===== config.mk =====
export PLATFORM = ihp-sg13g2
export DESIGN_NAME = mem_requester
export DESIGN_NICKNAME = d
export VERILOG_FILES = /design/src/rtl/mem_requester.sv
export SDC_FILE = /design/constraint.sdc
export NUM_CORES = 1
export LEC_CHECK = 0
export ABC_CLOCK_PERIOD_IN_PS = 2060
export BUFFER_PORTS_ARGS = -buffer_cell sg13g2_buf_2
export CAP_MARGIN = 0
export CORE_MARGIN = 25
export CORE_UTILIZATION = 36
export DETAILED_ROUTE_END_ITERATION = 12
export PLACE_DENSITY = 0.65
export REMOVE_ABC_BUFFERS = 1
export SLEW_MARGIN = 30
export SYNTH_ARGS = -nofsm -noshare
export SYNTH_HDL_FRONTEND = slang
export SYNTH_SLANG_ARGS = --single-unit

===== constraint.sdc =====
create_clock -name clk -period 2.06 [get_ports clk]
set_input_delay 0.103 -clock clk [delete_from_list [all_inputs] [get_ports clk]]
set_output_delay 0.103 -clock clk [all_outputs]
set_load 0.01 [all_outputs]

===== src/rtl/mem_requester.sv =====
// ---------------------------------------------------------------------------
// mem_requester
//
// Turns a single-cycle load/store request from the pipeline into a held
// request/acknowledge handshake with a memory responder. The pipeline is
// stalled (freeze) while the access is outstanding. A one-cycle done pulse
// marks completion. If the responder never acknowledges, the access is
// abandoned after TIMEOUT request cycles and a sticky error flag is raised.
//
// Parameters
//   BASE_ADDR : byte address that maps to data-memory word 0
//   TIMEOUT   : number of request cycles allowed before the access is aborted
//
// Ports
//   clk      in   clock, rising edge
//   rst      in   asynchronous active-low reset
//   alu_res  in   byte address from the execute stage
//   val_rm   in   store data
//   mem_w_en in   store request
//   mem_r_en in   load request (a store wins when both are set)
//   res_data out  last load result
//   freeze   out  pipeline stall (combinational)
//   done     out  one-cycle completion pulse
//   err      out  sticky timeout flag
//   m_req    out  request to the responder
//   m_we     out  request is a write
//   m_addr   out  word address
//   m_wdata  out  write data
//   m_ack    in   responder completion, only looked at while m_req is high
//   m_rdata  in   read data, valid together with m_ack
// ---------------------------------------------------------------------------
module mem_requester #(
    parameter logic [31:0] BASE_ADDR = 32'd1024,
    parameter logic [7:0]  TIMEOUT   = 8'd255
) (
    input  logic        clk,
    input  logic        rst,
    input  logic [31:0] alu_res,
    input  logic [31:0] val_rm,
    input  logic        mem_w_en,
    input  logic        mem_r_en,
    output logic [31:0] res_data,
    output logic        freeze,
    output logic        done,
    output logic        err,
    output logic        m_req,
    output logic        m_we,
    output logic [31:0] m_addr,
    output logic [31:0] m_wdata,
    input  logic        m_ack,
    input  logic [31:0] m_rdata
);

    typedef enum logic [1:0] {
        ST_IDLE = 2'd0,
        ST_REQ  = 2'd1,
        ST_DONE = 2'd2
    } state_t;

    state_t      r_state;
    state_t      w_next;
    logic        w_start;
    logic        w_ack_take;
    logic        w_timeout;
    logic        w_freeze;
    logic        w_cnt_last;
    logic [31:0] w_diff;
    logic [31:0] w_word_addr;

    logic        r_m_req;
    logic        r_m_we;
    logic [31:0] r_m_addr;
    logic [31:0] r_m_wdata;
    logic [31:0] r_res_data;
    logic        r_done;
    logic        r_err;
    logic [7:0]  r_cnt;

    // Offset from the base wraps mod 2^32; shifting right by two drops the
    // byte offset and leaves the top two bits zero.
    assign w_diff      = alu_res - BASE_ADDR;
    assign w_word_addr = w_diff >> 2;

    // This request cycle is the last one allowed without an acknowledge.
    assign w_cnt_last  = ({1'b0, r_cnt} + 9'd1) >= {1'b0, TIMEOUT};

    // State register.
    always_ff @(posedge clk or negedge rst) begin
        if (!rst) begin
            r_state <= ST_IDLE;
        end else begin
            r_state <= w_next;
        end
    end

    // Next-state decode, handshake events and the combinational stall.
    always_comb begin
        w_next     = r_state;
        w_start    = 1'b0;
        w_ack_take = 1'b0;
        w_timeout  = 1'b0;
        w_freeze   = 1'b0;
        case (r_state)
            ST_IDLE: begin
                if (mem_w_en || mem_r_en) begin
                    w_next   = ST_REQ;
                    w_start  = 1'b1;
                    w_freeze = 1'b1;
                end else begin
                    w_next   = ST_IDLE;
                end
            end
            ST_REQ: begin
                w_freeze = 1'b1;
                // An acknowledge in the final allowed cycle still counts.
                if (m_ack) begin
                    w_next     = ST_DONE;
                    w_ack_take = 1'b1;
                end else if (w_cnt_last) begin
                    w_next    = ST_DONE;
                    w_timeout = 1'b1;
                end else begin
                    w_next = ST_REQ;
                end
            end
            ST_DONE: begin
                // Enables still held here must not launch another access.
                w_next = ST_IDLE;
            end
            default: begin
                w_next = ST_IDLE;
            end
        endcase
    end

    // Request outputs, wait counter, load result and error flag.
    always_ff @(posedge clk or negedge rst) begin
        if (!rst) begin
            r_m_req    <= 1'b0;
            r_m_we     <= 1'b0;
            r_m_addr   <= 32'd0;
            r_m_wdata  <= 32'd0;
            r_res_data <= 32'd0;
            r_done     <= 1'b0;
            r_err      <= 1'b0;
            r_cnt      <= 8'd0;
        end else begin
            // Decoded from the next state so both flags line up with the state.
            r_m_req <= (w_next == ST_REQ);
            r_done  <= (w_next == ST_DONE);

            // Request fields only change on a new access, so they stay
            // stable for the whole request phase.
            if (w_start) begin
                r_m_we    <= mem_w_en;
                r_m_addr  <= w_word_addr;
                r_m_wdata <= val_rm;
                r_cnt     <= 8'd0;
            end else if ((r_state == ST_REQ) && !m_ack) begin
                r_cnt <= r_cnt + 8'd1;
            end else begin
                r_cnt <= r_cnt;
            end

            // Writes never touch the load result.
            if (w_ack_take && !r_m_we) begin
                r_res_data <= m_rdata;
            end else if (w_timeout && !r_m_we) begin
                r_res_data <= 32'd0;
            end else begin
                r_res_data <= r_res_data;
            end

            if (w_timeout) begin
                r_err <= 1'b1;
            end else begin
                r_err <= r_err;
            end
        end
    end

    assign freeze   = w_freeze;
    assign done     = r_done;
    assign err      = r_err;
    assign m_req    = r_m_req;
    assign m_we     = r_m_we;
    assign m_addr   = r_m_addr;
    assign m_wdata  = r_m_wdata;
    assign res_data = r_res_data;

endmodule

===== ihp-sg13g2_excerpts/config.mk =====
# Some lines of ihp-sg13g2/config.mk
# A value set with ?= is a default, which the design's own settings replace.
export DONT_USE_CELLS += \
sg13g2_lgcp_1 \
sg13g2_sighold \
sg13g2_slgcp_1 \
sg13g2_dfrbp_2
export CORE_MARGIN ?= 17.5
export PLACE_DENSITY ?= 0.65
export MIN_ROUTING_LAYER    ?= Metal2
export MAX_ROUTING_LAYER    ?= Metal5

===== ihp-sg13g2_excerpts/tech.lef =====
# Some lines of ihp-sg13g2/lef/sg13g2_tech.lef
LAYER Metal1
  TYPE ROUTING ;
  DIRECTION HORIZONTAL ;
  PITCH 0.42 ;
  WIDTH 0.16 ;
END Metal1
LAYER Metal2
  TYPE ROUTING ;
  DIRECTION VERTICAL ;
  PITCH 0.48 ;
  WIDTH 0.20 ;
END Metal2
LAYER Metal3
  TYPE ROUTING ;
  DIRECTION HORIZONTAL ;
  PITCH 0.42 ;
  WIDTH 0.20 ;
END Metal3
LAYER Metal4
  TYPE ROUTING ;
  DIRECTION VERTICAL ;
  PITCH 0.48 ;
  WIDTH 0.20 ;
END Metal4
LAYER Metal5
  TYPE ROUTING ;
  DIRECTION HORIZONTAL ;
  PITCH 0.42 ;
  WIDTH 0.20 ;
END Metal5
# Some lines of ihp-sg13g2/lef/sg13g2_stdcell.lef
SITE CoreSite
  CLASS CORE ;
  SIZE 0.48 BY 3.78 ;
END CoreSite

===== ihp-sg13g2_excerpts/setRC.tcl =====
# Some lines of ihp-sg13g2/setRC.tcl
# kohm/um and pF/um, for estimates until the routed wires are extracted.
set_layer_rc -layer Metal2 -resistance 2.53519E-03 -capacitance 1.69121E-04
set_layer_rc -layer Metal3 -resistance 1.54329E-03 -capacitance 1.82832E-04
set_layer_rc -layer Metal4 -resistance 6.31424E-04 -capacitance 1.66454E-04
set_layer_rc -layer Metal5 -resistance 6.84051E-04 -capacitance 8.57431E-05
set_wire_rc -signal -resistance 2.07259E-03 -capacitance 1.73072E-04
set_wire_rc -clock -resistance 2.48603E-03 -capacitance 1.44812E-04

===== ihp-sg13g2_excerpts/cells.lib =====
/* Excerpt of the cell library that the flow read, with its values unchanged. It holds, for a
   selection of cell families, the type with the most instances after synthesis (run 1). It also
   covers part of the worst setup path after synthesis (run 1). Delay tables are given for some arcs
   of that path. The other tables are samples, cut to their first index points. Everything else is
   left out. */
/* ihp-sg13g2/lib/sg13g2_stdcell_typ_1p20V_25C.lib */
library (sg13g2_stdcell_typ_1p20V_25C) {
  delay_model : table_lookup;
  capacitive_load_unit (1,pf);
  leakage_power_unit : "1pW";
  time_unit : "1ns";
  voltage_unit : "1V";
  nom_temperature : 25;
  nom_voltage : 1.2;
  operating_conditions (sg13g2_stdcell_typ_1p20V_25C) {
    process : 1;
    temperature : 25;
    voltage : 1.2;
  }
  power_lut_template (POWER_7x7ds1) {
    variable_1 : input_transition_time;
    variable_2 : total_output_net_capacitance;
  }
  lu_table_template (TIMING_DELAY_7x7ds1) {
    variable_1 : input_net_transition;
    variable_2 : total_output_net_capacitance;
  }
  power_lut_template (passive_POWER_7x1ds1) {
    variable_1 : input_transition_time;
  }
  cell (sg13g2_a22oi_1) {
    area : 10.8486;
    cell_leakage_power : 138.865;
    pin (Y) {
      direction : "output";
      function : "!((A1*A2)+(B1*B2))";
      max_capacitance : 0.3;
    }
    pin (A1) {
      direction : "input";
      capacitance : 0.00310361;
    }
    pin (A2) {
      direction : "input";
      capacitance : 0.00309569;
    }
    pin (B1) {
      direction : "input";
      capacitance : 0.00303787;
    }
    pin (B2) {
      direction : "input";
      capacitance : 0.00301539;
    }
  }
  cell (sg13g2_buf_4) {
    area : 14.5152;
    pin (X) {
      direction : "output";
      function : "A";
      max_capacitance : 1.2;
      timing () {
        related_pin : "A";
        timing_sense : positive_unate;
        timing_type : combinational;
        cell_fall (TIMING_DELAY_7x7ds1) {
          index_1 ("0.0186, 0.0966, 0.174, 0.3294, 0.6408, 1.263, 2.5074");
          index_2 ("0.001, 0.0936, 0.156, 0.2592, 0.432, 0.72, 1.2");
          values ( \
            "0.0624446, 0.126646, 0.162059, 0.219971, 0.3164, 0.47678, 0.744084", \
            "0.0998451, 0.165055, 0.200625, 0.258456, 0.354944, 0.515315, 0.782426", \
            "0.124525, 0.191821, 0.227359, 0.285247, 0.381483, 0.541902, 0.809068", \
            "0.159644, 0.231784, 0.267445, 0.325087, 0.421314, 0.581694, 0.848629", \
            "0.206049, 0.287523, 0.324136, 0.381138, 0.476863, 0.636349, 0.903047", \
            "0.260422, 0.356317, 0.393672, 0.451581, 0.546171, 0.704788, 0.970741", \
            "0.316414, 0.433542, 0.476436, 0.536923, 0.632485, 0.792146, 1.05667" \
          );
        }
      }
    }
    pin (A) {
      direction : "input";
      capacitance : 0.00370215;
    }
  }
  cell (sg13g2_dfrbpq_1) {
    area : 48.9888;
    cell_leakage_power : 510.516;
    pin (Q) {
      direction : "output";
      function : "IQ";
      max_capacitance : 0.3;
      timing () {
        related_pin : "CLK";
        timing_sense : non_unate;
        timing_type : rising_edge;
        cell_rise (TIMING_DELAY_7x7ds1) {
          index_1 ("0.0186, 0.0966, 0.174, 0.3294, 0.6408, 1.263, 2.5074");
          index_2 ("0.001, 0.0234, 0.039, 0.0648, 0.108, 0.18, 0.3");
          values ( \
            "0.156312, 0.221556, 0.264872, 0.336742, 0.456284, 0.655461, 0.98727", \
            "0.193883, 0.259702, 0.303134, 0.374646, 0.494267, 0.693571, 1.02603", \
            "0.219552, 0.28525, 0.328671, 0.400172, 0.519756, 0.718981, 1.05283", \
            "0.258003, 0.323679, 0.367198, 0.438686, 0.558207, 0.75734, 1.0894", \
            "0.313349, 0.378983, 0.422406, 0.494019, 0.613563, 0.812697, 1.14462", \
            "0.389671, 0.455303, 0.498808, 0.570266, 0.689911, 0.889149, 1.22102", \
            "0.492522, 0.55849, 0.601935, 0.673454, 0.793027, 0.992345, 1.32417" \
          );
        }
      }
    }
    pin (CLK) {
      direction : "input";
      capacitance : 0.00276968;
      internal_power () {
        rise_power (passive_POWER_7x1ds1) {
          index_1 ("0.0186, 0.0966, 0.174");
          values ( \
            "0.0110468, 0.0106605, 0.0106869" \
          );
        }
      }
    }
    pin (D) {
      direction : "input";
      capacitance : 0.00141962;
    }
    pin (RESET_B) {
      direction : "input";
      capacitance : 0.00508666;
    }
    ff (IQ,IQN) {
      clear : "RESET_B'";
      clocked_on : "CLK";
      next_state : "D";
    }
  }
  cell (sg13g2_inv_1) {
    area : 5.4432;
    cell_leakage_power : 63.0032;
    pin (Y) {
      direction : "output";
      function : "!(A)";
      max_capacitance : 0.3;
    }
    pin (A) {
      direction : "input";
      capacitance : 0.00286745;
    }
  }
  cell (sg13g2_mux2_1) {
    area : 18.144;
    cell_leakage_power : 246.339;
    pin (X) {
      direction : "output";
      function : "(!S*A0)+(S*A1)";
      max_capacitance : 0.3;
      internal_power () {
        related_pin : "S";
        rise_power (POWER_7x7ds1) {
          index_1 ("0.0186, 0.0966");
          index_2 ("0.001, 0.0234, 0.039");
          values ( \
            "0.00907677, 0.00945737, 0.00948487", \
            "0.00898543, 0.00934673, 0.00940513" \
          );
        }
      }
    }
    pin (A0) {
      direction : "input";
      capacitance : 0.00278055;
    }
    pin (A1) {
      direction : "input";
      capacitance : 0.00288461;
    }
    pin (S) {
      direction : "input";
      capacitance : 0.00505031;
    }
  }
  cell (sg13g2_o21ai_1) {
    area : 9.072;
    pin (Y) {
      direction : "output";
      function : "!((A1+A2)*B1)";
      max_capacitance : 0.3;
      timing () {
        related_pin : "A2";
        timing_sense : negative_unate;
        timing_type : combinational;
        cell_fall (TIMING_DELAY_7x7ds1) {
          index_1 ("0.0186, 0.0966, 0.174, 0.3294, 0.6408, 1.263, 2.5074");
          index_2 ("0.001, 0.0234, 0.039, 0.0648, 0.108, 0.18, 0.3");
          values ( \
            "0.0393224, 0.133673, 0.19786, 0.304057, 0.481726, 0.777599, 1.27088", \
            "0.0625656, 0.168741, 0.233757, 0.340186, 0.518086, 0.81456, 1.30742", \
            "0.0752713, 0.197652, 0.26575, 0.373535, 0.551716, 0.848064, 1.34173", \
            "0.0903018, 0.244209, 0.320506, 0.435625, 0.617644, 0.914489, 1.40805", \
            "0.105905, 0.314431, 0.408094, 0.540585, 0.739224, 1.04678, 1.54334", \
            "0.119384, 0.412472, 0.536391, 0.703169, 0.938571, 1.28172, 1.80436", \
            "0.127418, 0.532428, 0.707497, 0.935265, 1.23622, 1.65535, 2.25106" \
          );
        }
      }
    }
    pin (A1) {
      direction : "input";
      capacitance : 0.00337155;
    }
    pin (A2) {
      direction : "input";
      capacitance : 0.0033406;
    }
    pin (B1) {
      direction : "input";
      capacitance : 0.00320963;
    }
  }
}

Cells and area after synthesis (run 1), for the excerpt's cell types
- instances and area (cell ; number ; area of all instances (µm²)):
    dfrbpq_1 ; 106 ; 5192.8
    mux2_1 ; 42 ; 762.0
    inv_1 ; 39 ; 212.3
    a22oi_1 ; 36 ; 390.5
    o21ai_1 ; 32 ; 290.3
    buf_4 ; 3 ; 43.5
    other types (23) ; 124 ; 1233.8
    all cells ; 382 ; 8125.3

Cell delays on the worst setup path before layout (run 1)
OpenSTA, ideal clock, no wires.
- path kind: reg2reg
- clock arrival at the launching flip-flop: 0.0000 ns
- arc by arc (cell ; arc ; transitions ; input transition (ns) ; output load (pF) ; cell delay (ns) ; output arrival (ns)):
    dfrbpq_1 ; CLK->Q ; rise->rise ; 0.0000 ; 0.0147 ; 0.1872 ; 0.1872
    and4_1 ; D->X ; rise->rise ; 0.0698 ; 0.0057 ; 0.1754 ; 0.3626
    and4_1 ; D->X ; rise->rise ; 0.0495 ; 0.0128 ; 0.1943 ; 0.5569
    o21ai_1 ; A2->Y ; rise->fall ; 0.0763 ; 0.0026 ; 0.0638 ; 0.6207
    buf_2 ; A->X ; fall->fall ; 0.0360 ; 0.0167 ; 0.0904 ; 0.7111
    buf_4 ; A->X ; fall->fall ; 0.0390 ; 0.0304 ; 0.0927 ; 0.8038
    a22oi_1 ; A2->Y ; fall->rise ; 0.0384 ; 0.0029 ; 0.0803 ; 0.8840
    inv_1 ; A->Y ; rise->fall ; 0.0701 ; 0.0014 ; 0.0343 ; 0.9183
- arrival: 0.9183 ns
- required time: 1.9418 ns
- slack: 1.0234 ns

==> results of run 1 <==
==> layout by cell type, fill, tap and decap left out <==
cell type / count
buf_2: 199
dfrbpq_1: 106
dlygate4sd3_1: 76
inv_1: 45
mux2_1: 42
buf_1: 40
a22oi_1: 36
o21ai_1: 32
nand2_1: 25
buf_16: 16
nor2_1: 14
nor3_1: 11
xor2_1: 11
xnor2_1: 8
and2_1: 7
nand3_1: 4
and4_1: 3
or3_1: 3
nand2b_1: 3
nor4_2: 3
or2_1: 3
nor2b_1: 2
nor4_1: 2
nand4_1: 2
a21o_1: 2
tielo: 2
nor3_2: 1
nand2b_2: 1
or4_1: 1
a21oi_1: 1
buf_8: 1
buf_4: 1
==> registers in the layout (all words and copies together) (netlist names) <==
register  cells
err           1
m_wdata      32
r_cnt         8
res_data     32
r_state       1
done          1
m_addr       30
m_we          1
==> final timing paths <==
kind | from | endpoint | slack, ps | cells past startpoint
worst max-delay path | done | res_data[5] | 590 | 6
worst min-delay path | alu_res[31] | m_addr[29] | 30 | 3
worst max register to register | done | res_data[5] | 590 | 6
worst min register to register | m_addr[16] | m_addr[16] | 280 | 2
max in group asynchronous | rst | m_addr[20] | 1390 | 4
min in group asynchronous | rst | r_cnt[3] | 160 | 2
==> routing by layer <==
metal   wire length (um)  global-route usage  vias to the layer above
Metal1                 -                   -                     2031
Metal2             10900               0.173                     1841
Metal3             10900               0.128                       81
Metal4               538            0.000784                        0
Metal5                 0                   0                        -
==> cell usage after synthesis <==
| library cell | n | share of area |
|---|---|---|
| nand2b_2 | 1 | 0.0018 |
| o21ai_1 | 32 | 0.036 |
| a22oi_1 | 36 | 0.048 |
| nor4_1 | 2 | 0.0027 |
| and4_1 | 3 | 0.0054 |
| nand2_1 | 25 | 0.022 |
| nand4_1 | 2 | 0.0027 |
| nand3_1 | 4 | 0.0045 |
| buf_1 | 11 | 0.0098 |
| nor3_1 | 11 | 0.012 |
| buf_2 | 5 | 0.0056 |
| xor2_1 | 11 | 0.020 |
| nor2b_1 | 2 | 0.0022 |
| nand2b_1 | 3 | 0.0033 |
| nor3_2 | 1 | 0.0020 |
| or2_1 | 3 | 0.0033 |
| a21oi_1 | 1 | 0.0011 |
| buf_4 | 3 | 0.0054 |
| inv_1 | 39 | 0.026 |
| nor2_1 | 14 | 0.013 |
| nor4_2 | 3 | 0.0080 |
| dfrbpq_1 | 106 | 0.64 |
| tielo | 1 | 0.00089 |
| and2_1 | 7 | 0.0078 |
| xnor2_1 | 8 | 0.014 |
| or4_1 | 1 | 0.0018 |
| mux2_1 | 42 | 0.094 |
| a21o_1 | 2 | 0.0031 |
| or3_1 | 3 | 0.0047 |
==> per-stage QoR <==
stage                      util  cell area, sq um  total power, W  std cells
after floorplan               -              7970         0.00548        364
after global placement    0.456             10100         0.00657        603
after detailed placement  0.456             10100         0.00662        604
after CTS                 0.547             12100         0.00849        702
after global routing      0.548             12100         0.00883        703
final                     0.548             12100         0.00844        703
==> cells by family after synthesis <==
kind of cell | after synthesis
xor+xnor | 19
compound gates | 71
flops | 106
simple gates | 85
buf+inv | 58
mux | 42
other cells | 1
==> power groups by stage <==
stage                     Sequential (W)  Combinational [W]  Clock (W)
after floorplan                  0.00456           0.000921          0
after global placement           0.00442            0.00215          0
after detailed placement         0.00444            0.00219          0
after CTS                        0.00443            0.00227    0.00179
after global routing             0.00450            0.00247    0.00186
final                            0.00443            0.00226    0.00175
==> worst max-delay path, cell delays in order (launching register included) <==
cell	delay, ps
dfrbpq_1	240
nand2b_1	190
nor3_1	440
buf_1	170
buf_1	170
a22oi_1	100
inv_1	40
==> area by class of cell <==
cell class | instances | area, sq um
tie | 2 | 14.5
multi-input combinational | 217 | 2550
inverter | 39 | 212
clock inverter | 6 | 32.7
sequential | 106 | 5190
fill | 1130 | 9980
timing repair buffer | 316 | 3350
clock buffer | 17 | 749
==> what timing repair did <==
item                                    CTS  global route
hold endpoints to repair                 75             1
hold buffers                             75             1
endpoints found under the setup margin    0             0
==> flow_summary.yaml, run 1 <==
sta:
  finalMaxSlewViolations: 0
  slew_headroom: 0.801
  period_share: 0.715
  rsz0062_at_grt: "false"
  skew_ps: 6.27
  hold_slack_ps: 25.6
  drv_fanout: 1
  setup_viol: 0
  timing.fmax_mhz: 679
  setup_ws_ps: 587
  tightest_slew_ps: 499
  fin_tns_setup_ps: 0
  hold_violations: 0
  period_needed_ps: 1470
logic_synthesis:
  synth-warning-count: 1
  ys_types: 29
  synth_compound_area_frac: 0.0880
  synthXorXnorAreaFrac: 0.0339
  ys_seq_area_frac: 0.639
  synthMuxAreaShare: 0.0938
  synth_comb_area_leader: "simple AND/OR/NAND/NOR gates"
  ys_seq_elements: 106
  syn_avg_cell_area_sq_um: 21.3
  synthSimpleGateAreaFrac: 0.0974
  netlist_area_sq_mm: 0.00813
  syn_inst: 382
placement:
  pre_cts_ws_ps: 579
  numPortBuffers: 197
  dp_hpwl_um: 16500
  routabilityCongestion: 0.622
cts:
  cts.repair.resized: 0
  clkSlewWorstSetupHoldPaths_ps: 30
  clock-sinks: 106
  cts_tree: "done"
  post-cts-setup-buffers: 0
  cts_buffers: 17
  clock_latency_ps: 300
  clockBufferDepth: 2
  cts-root-buf: "buf_8"
  ctsHtreeMaxLevel: 4
hold_path:
  hold_class: "input pin to register"
route:
  via_per_inst: 5.62
  drcViolationCount: 0
  ant_nets: 0
  finalWirelength_um: 22300
  vias: 3953
  first_iter_violations: 194
  routedWlPerCell_um: 31.7
  dr.pass1.iters: 4
global_routing:
  overflow: 0
  grt_max_degree: 17
  grt_pass1_wl_um: 32100
  antenna_found_initial: 0
  grt_pass1_vias: 4255
  gr-usage-all-layers: 0.0742
pwr:
  switching_power_w: 0.00203
  power.internal_w: 0.00641
  seqPwrFrac: 0.524
  p_per_area_mw_per_mm2: 698
  combPwrFrac: 0.268
  power_leakage_nw: 734
  ir_worst_vdd_uv: 6730
  switching_share: 0.241
  pwr-share-clk: 0.207
final_layout:
  finalNetCount: 800
  drive_gt1_frac: 0.316
  antenna_cells: 0
  syn_to_final_growth_pct: 48.9
status:
  violations: "max-fanout violations"
  status: "finished, violations left"
floorplan:
  ios: 202
  initial_core_util: 0.368
  taps: 0
  core_area_sq_mm: 0.0221
  die_area_sq_mm: 0.0401
  dieHeight_um: 200
  fp-row-count: 39
  die_w_um: 200
job:
  maxCapViolCount: 0
critical_path:
  start_kind: "register"
  worst_ep_arrival_time_ps: 1650
  critPathRequiredTime_ps: 2240
  crit_path_max_fanout: 8
  end_kind: "register"
  path_class: "register to register"
Note: power is estimated with default switching activity, not from simulation.
==> run 2, diff against run 1 <==
--- a/config.mk
+++ b/config.mk
@@ -5,13 +5,14 @@
 export SDC_FILE = /design/constraint.sdc
 export NUM_CORES = 1
 export LEC_CHECK = 0
-export ABC_CLOCK_PERIOD_IN_PS = 2060
+export ABC_AREA = 1
+export ABC_CLOCK_PERIOD_IN_PS = 1300
 export BUFFER_PORTS_ARGS = -buffer_cell sg13g2_buf_2
 export CAP_MARGIN = 0
 export CORE_MARGIN = 25
 export CORE_UTILIZATION = 36
 export DETAILED_ROUTE_END_ITERATION = 12
-export PLACE_DENSITY = 0.65
+export PLACE_DENSITY = 0.67
 export REMOVE_ABC_BUFFERS = 1
 export SLEW_MARGIN = 30
 export SYNTH_ARGS = -nofsm -noshare
==> constraint.sdc (replaced) <==
create_clock -name clk -period 1.3 [get_ports clk]
set_input_delay 0.065 -clock clk [delete_from_list [all_inputs] [get_ports clk]]
set_output_delay 0.065 -clock clk [all_outputs]
set_load 0.01 [all_outputs]
==> run 2 against run 1 <==
  * The run ends with negative hold slack, max-fanout violations, negative setup slack unresolved
  * Clock power up 59%
  * Via count rose by 9.1%
  * Synthesized cell count increased by 13%
  * Final area grew 6.6%
  * Total power grew 62%
  * Clock skew fell by 1.6 ps
  * First-iteration DRC count rose by 51%
  * Flip-flop and latch count is the same
  * Global-route usage up 0.26 points
  * Worst hold slack worse by 29 ps
  * Sequential power increased by 58%
==> flow_summary.yaml, run 2 <==
status:
  status: "finished, violations left"
  violations: "negative hold slack, max-fanout violations, negative setup slack"
route:
  first_iter_violations: 292
  ant_nets: 0
  via_per_inst: 5.41
  route.metal4.wl_um: 891
  finalWirelength_um: 23600
  vias: 4314
  wl_metal3_um: 8650
  metal2Wirelength_um: 14000
  drcViolationCount: 0
  dr.pass1.iters: 4
  routedWlPerCell_um: 29.6
floorplan:
  fp-row-count: 39
  die_area_sq_mm: 0.0403
  ios: 202
  initial_core_util: 0.369
  core_area_sq_mm: 0.0221
  die_w_um: 201
  taps: 0
  dieHeight_um: 201
sta:
  slew_headroom: 0.854
  period_share: 1.10
  finalMaxSlewViolations: 0
  rsz0062_at_grt: "true"
  hold_violations: 1
  timing.fmax_mhz: 702
  drv_fanout: 1
  tightest_slew_ps: 367
  setup_viol: 34
  hold_slack_ps: -3.14
  period_needed_ps: 1420
  skew_ps: 4.68
  setup_ws_ps: -124
final_layout:
  layout_commonest_cell: "buf_2"
  antenna_cells: 0
  fill_cells: 1112
  mostFrequentLayoutCells: "buf_2 (207), dfrbpq_1 (106), dlygate4sd3_1 (82)"
  finalNetCount: 895
  drive_gt1_frac: 0.341
  stdcell_area_sq_mm: 0.0129
  layout.cells.non_filler: 798
  syn_to_final_growth_pct: 57.6
placement:
  post-place-cells: 678
  postPlaceCellArea_sq_mm: 0.0104
  dp_hpwl_um: 17100
  numPortBuffers: 197
  routabilityCongestion: 0.551
cts:
  clock-sinks: 106
  cts_hold_buffers: 83
  clock_latency_ps: 300
  cts_tree: "done"
  clockBufferDepth: 2
  cts-root-buf: "buf_8"
  clkSlewWorstSetupHoldPaths_ps: 30
  cts_buffers: 17
  ctsHtreeMaxLevel: 4
pwr:
  power_leakage_nw: 699
  p_per_area_mw_per_mm2: 1060
  ir_worst_vdd_uv: 15700
logic_synthesis:
  netlist_area_sq_mm: 0.00818
  ys_top_cells_by_count: "dfrbpq_1 (106), inv_1 (65), nand2_1 (53)"
  syn_inst: 430
  syn_avg_cell_area_sq_um: 19.0
  yosys.area.top_type: "dfrbpq_1"
  yosys.area.top_type_share: 0.635
  ys_seq_elements: 106
  ys_seq_area_frac: 0.635
  yosysMostFrequentCell: "dfrbpq_1"
  ys_types: 25
  synth-warning-count: 1
  ys.flop_type: "dfrbpq_1"
  synthTopCellsByArea: "dfrbpq_1 (63%), mux2_1 (8.9%), o21ai_1 (4.9%)"
hold_path:
  hold_class: "input pin to register"
global_routing:
  grt_pass1_vias: 4460
  antenna_found_initial: 0
  grt_max_degree: 17
  overflow: 0
  gr-usage-all-layers: 0.0768
  grt_pass1_wl_um: 34000
critical_path:
  crit_path_max_fanout: 2
  worst_ep_arrival_time_ps: 1590
  start_kind: "register"
  critPathRequiredTime_ps: 1470
  end_kind: "register"
  path_class: "register to register"
job:
  maxCapViolCount: 0
run 2: cell types whose count changed in the layout (fill, tap and decap cells not counted), moves of 8 or more:
cell / delta
a21oi_1: +23
a22oi_1: -32
buf_1: +24
buf_2: +8
inv_1: +24
nand2_2: +26
nor2_1: +13
o21ai_1: +12
run 2: power by group:
part	switching (W)	internal (W)
Combinational	0.00190	0.00198
Sequential	0.000549	0.00647
Clock	0.000939	0.00185
Total	0.00339	0.0103
run 2: cell type report:
| type | count | area, sq um | share of cell area |
|---|---|---|---|
| tie cells | 2 | 14.5 | 0.00113 |
| repair buffers | 363 | 3930 | 0.305 |
| multi-input cells | 239 | 2610 | 0.203 |
| clock buffers | 17 | 749 | 0.0581 |
| flip-flops and latches | 106 | 5190 | 0.403 |
| clock inverters | 6 | 32.7 | 0.00253 |
| inverters | 65 | 357 | 0.0277 |
run 2: stage by stage:
step                      setup WS, ps  hold WS [ps]  power (W)  TNS, ps  utilization
after floorplan                  -1300           147    0.00860   -63920            -
after global placement           -43.4           242     0.0104     -750        0.471
after detailed placement          -110           243     0.0105    -2000        0.471
after CTS                        -54.9         -65.4     0.0135     -999        0.574
after global routing              -235         -9.00     0.0143    -6220        0.582
final                             -124         -3.14     0.0137    -2790        0.582
run 2: cell families after synthesis:
family | synth area share
buf+inv | 0.0603
xor+xnor | 0.0160
simple gates | 0.109
other cells | 0.000887
mux | 0.0887
flops | 0.635
compound gates | 0.0902
run 2: worst max-delay path, stage by stage, from the launching register on:
cell	delay [ps]
dfrbpq_1	180
nand3_1	120
nor2_2	100
nand2_2	80
nor2b_2	80
nand2_2	70
buf_1	70
buf_1	70
buf_1	60
buf_1	60
buf_1	60
buf_1	60
buf_2	80
inv_2	30
a21oi_1	80
nor3_2	80
run 2: final timing paths:
path	slack, ps	startpoint	endpoint	depth (start not counted)
max	-120	r_cnt[1]	r_cnt[7]	15
min	-3	m_rdata[21]	res_data[21]	3
max reg2reg	-120	r_cnt[1]	r_cnt[7]	15
min reg2reg	290	res_data[7]	res_data[7]	2
max in group asynchronous	440	rst	m_addr[29]	4
min in group asynchronous	390	rst	res_data[23]	2
run 2: repair_timing:
| action | 4_1_cts | 5_1_grt |
|---|---|---|
| endpoints found under the setup margin | 25 | 44 |
| hold endpoints to repair | 85 | 1 |
| setup buffers | 17 | 7 |
| resized for setup | 7 | 39 |
| cloned | 0 | 0 |
| pin swaps | 2 | 11 |
run 2: routing by layer:
metal	part of all wire	track usage	up-vias
Metal5	0	0	-
Metal4	0.038	0.00333	2
Metal3	0.37	0.101	118
Metal2	0.60	0.216	1986
Metal1	-	-	2208
==> run 3, diff against run 2 <==
==> constraint.sdc (replaced) <==
create_clock -name clk -period 1.3 [get_ports clk]
set_input_delay 0.26 -clock clk [delete_from_list [all_inputs] [get_ports clk]]
set_output_delay 0.26 -clock clk [all_outputs]
set_load 0.01 [all_outputs]
==> run 3 against run 2 <==
  * The run ends with max-fanout violations, negative setup slack unresolved
  * Sequential power down 0.9%
  * Count of clock-buffer cells in the layout unchanged
  * Final cell count down 10%
  * Via count down 9.4%
  * Critical endpoint is now res_data[12]
  * Largest power group unchanged
==> flow_summary.yaml, run 3 (same netlist as run 2, synthesis figures left out) <==
placement:
  pre_cts_ws_ps: -215
  postPlaceCellArea_sq_mm: 0.0105
  routabilityCongestion: 0.554
  dp_hpwl_um: 17200
  numPortBuffers: 197
sta:
  setup_viol: 32
  drv_fanout: 1
  hold_violations: 0
  setup_ws_ps: -98.5
  tightest_slew_ps: 231
  skew_ps: 7.92
  slew_headroom: 0.908
  finalMaxSlewViolations: 0
  rsz0062_at_grt: "true"
  period_needed_ps: 1400
  period_share: 1.08
  timing.fmax_mhz: 715
route:
  first_iter_violations: 188
  wl_metal3_um: 8320
  vias: 3908
  ant_nets: 0
  route.metal4.wl_um: 535
  drcViolationCount: 0
  metal2Wirelength_um: 12000
  finalWirelength_um: 20800
  via_per_inst: 5.47
  routedWlPerCell_um: 29.1
  dr.pass1.iters: 4
final_layout:
  fill_cells: 1232
  stdcell_area_sq_mm: 0.0114
  finalNetCount: 812
  layout_commonest_cell: "buf_2"
  mostFrequentLayoutCells: "buf_2 (215), dfrbpq_1 (106), inv_1 (69)"
  multi_input_area_sq_mm: 0.00253
  drive_gt1_frac: 0.364
  syn_to_final_growth_pct: 39.9
  antenna_cells: 0
  seq_area_sq_mm: 0.00519
  post-route-util: 0.517
pwr:
  p_per_area_mw_per_mm2: 1160
  ir_worst_vdd_uv: 22100
  total_power_w: 0.0133
  power_leakage_nw: 755
global_routing:
  grt_pass1_vias: 4159
  overflow: 0
  grt_pass1_wl_um: 30100
  gr-usage-all-layers: 0.0671
  antenna_found_initial: 0
  grt_max_degree: 17
critical_path:
  critPathRequiredTime_ps: 1470
  end_kind: "register"
  path_class: "register to register"
  worst_ep_arrival_time_ps: 1570
  crit_path_max_fanout: 6
  start_kind: "register"
floorplan:
  die_w_um: 201
  dieHeight_um: 201
  taps: 0
  fp-row-count: 39
  core_area_sq_mm: 0.0221
  ios: 202
  die_area_sq_mm: 0.0403
  initial_core_util: 0.369
cts:
  cts_buffers: 17
  clock_latency_ps: 300
  clockBufferDepth: 2
  cts_tree: "done"
  cts-root-buf: "buf_8"
  clkSlewWorstSetupHoldPaths_ps: 30
  clock-sinks: 106
  ctsHtreeMaxLevel: 4
  cts_hold_buffers: 0
hold_path:
  hold_class: "input pin to register"
job:
  maxCapViolCount: 0
status:
  status: "finished, violations left"
  violations: "max-fanout violations, negative setup slack"
-- run 3: timing repair --
item                       4_1_cts  5_1_grt
cloned                           0        0
setup buffers                    6        4
gates resized for setup          1       18
pin swaps                        4       10
setup endpoints to repair       30       41
-- run 3: path summary, 6_finish.rpt --
| kind | slack (ps) | start | end | cells past startpoint |
|---|---|---|---|---|
| setup / recovery | -100 | r_cnt[3] | res_data[12] | 13 |
| hold / removal | 140 | m_rdata[3] | res_data[3] | 3 |
| setup reg to reg | -100 | r_cnt[3] | res_data[12] | 13 |
| hold reg to reg | 280 | res_data[3] | res_data[3] | 2 |
| max in group asynchronous | 630 | rst | res_data[12] | 3 |
| min in group asynchronous | 210 | rst | res_data[23] | 1 |
-- run 3: power by group --
group	internal, W	switching, W	total [W]
logic	0.00177	0.00176	0.00353
registers	0.00646	0.000487	0.00695
clock network	0.00185	0.000932	0.00279
total	0.0101	0.00318	0.0133
-- run 3: cell type report --
| type | instances | area share |
|---|---|---|
| tie | 2 | 0.00127 |
| clock inverter | 6 | 0.00285 |
| sequential | 106 | 0.454 |
| inverter | 65 | 0.0312 |
| timing repair buffer | 280 | 0.225 |
| multi-input combinational | 239 | 0.221 |
| clock buffer | 17 | 0.0655 |
-- run 3: layer usage --
| layer | up-vias | share of wire | GRT usage |
|---|---|---|---|
| Metal1 | 2045 | - | - |
| Metal2 | 1809 | 0.57 | 0.179 |
| Metal3 | 54 | 0.40 | 0.0981 |
| Metal4 | 0 | 0.026 | 0 |
| Metal5 | - | 0 | 0 |
-- run 3: through the flow --
stage	std cells	hold WS [ps]	TNS [ps]
2_1_floorplan	412	268	-70380
3_3_place_gp	683	278	-2790
3_5_place_dp	683	275	-3800
4_1_cts	712	120	-1980
5_1_grt	715	115	-5460
6_report	715	141	-2750
-- run 3: critical path, stage by stage, from the launching register on --
cell and delay [ps]:
dfrbpq_1 180, nand3_1 140, nor2_2 110, nand2_2 70, nor2b_2 90, nand2_2 70, o21ai_1 50, nand3_1 140
a21oi_2 100, nand2_2 60, buf_8 90, buf_4 80, nand2_1 40, o21ai_1 50
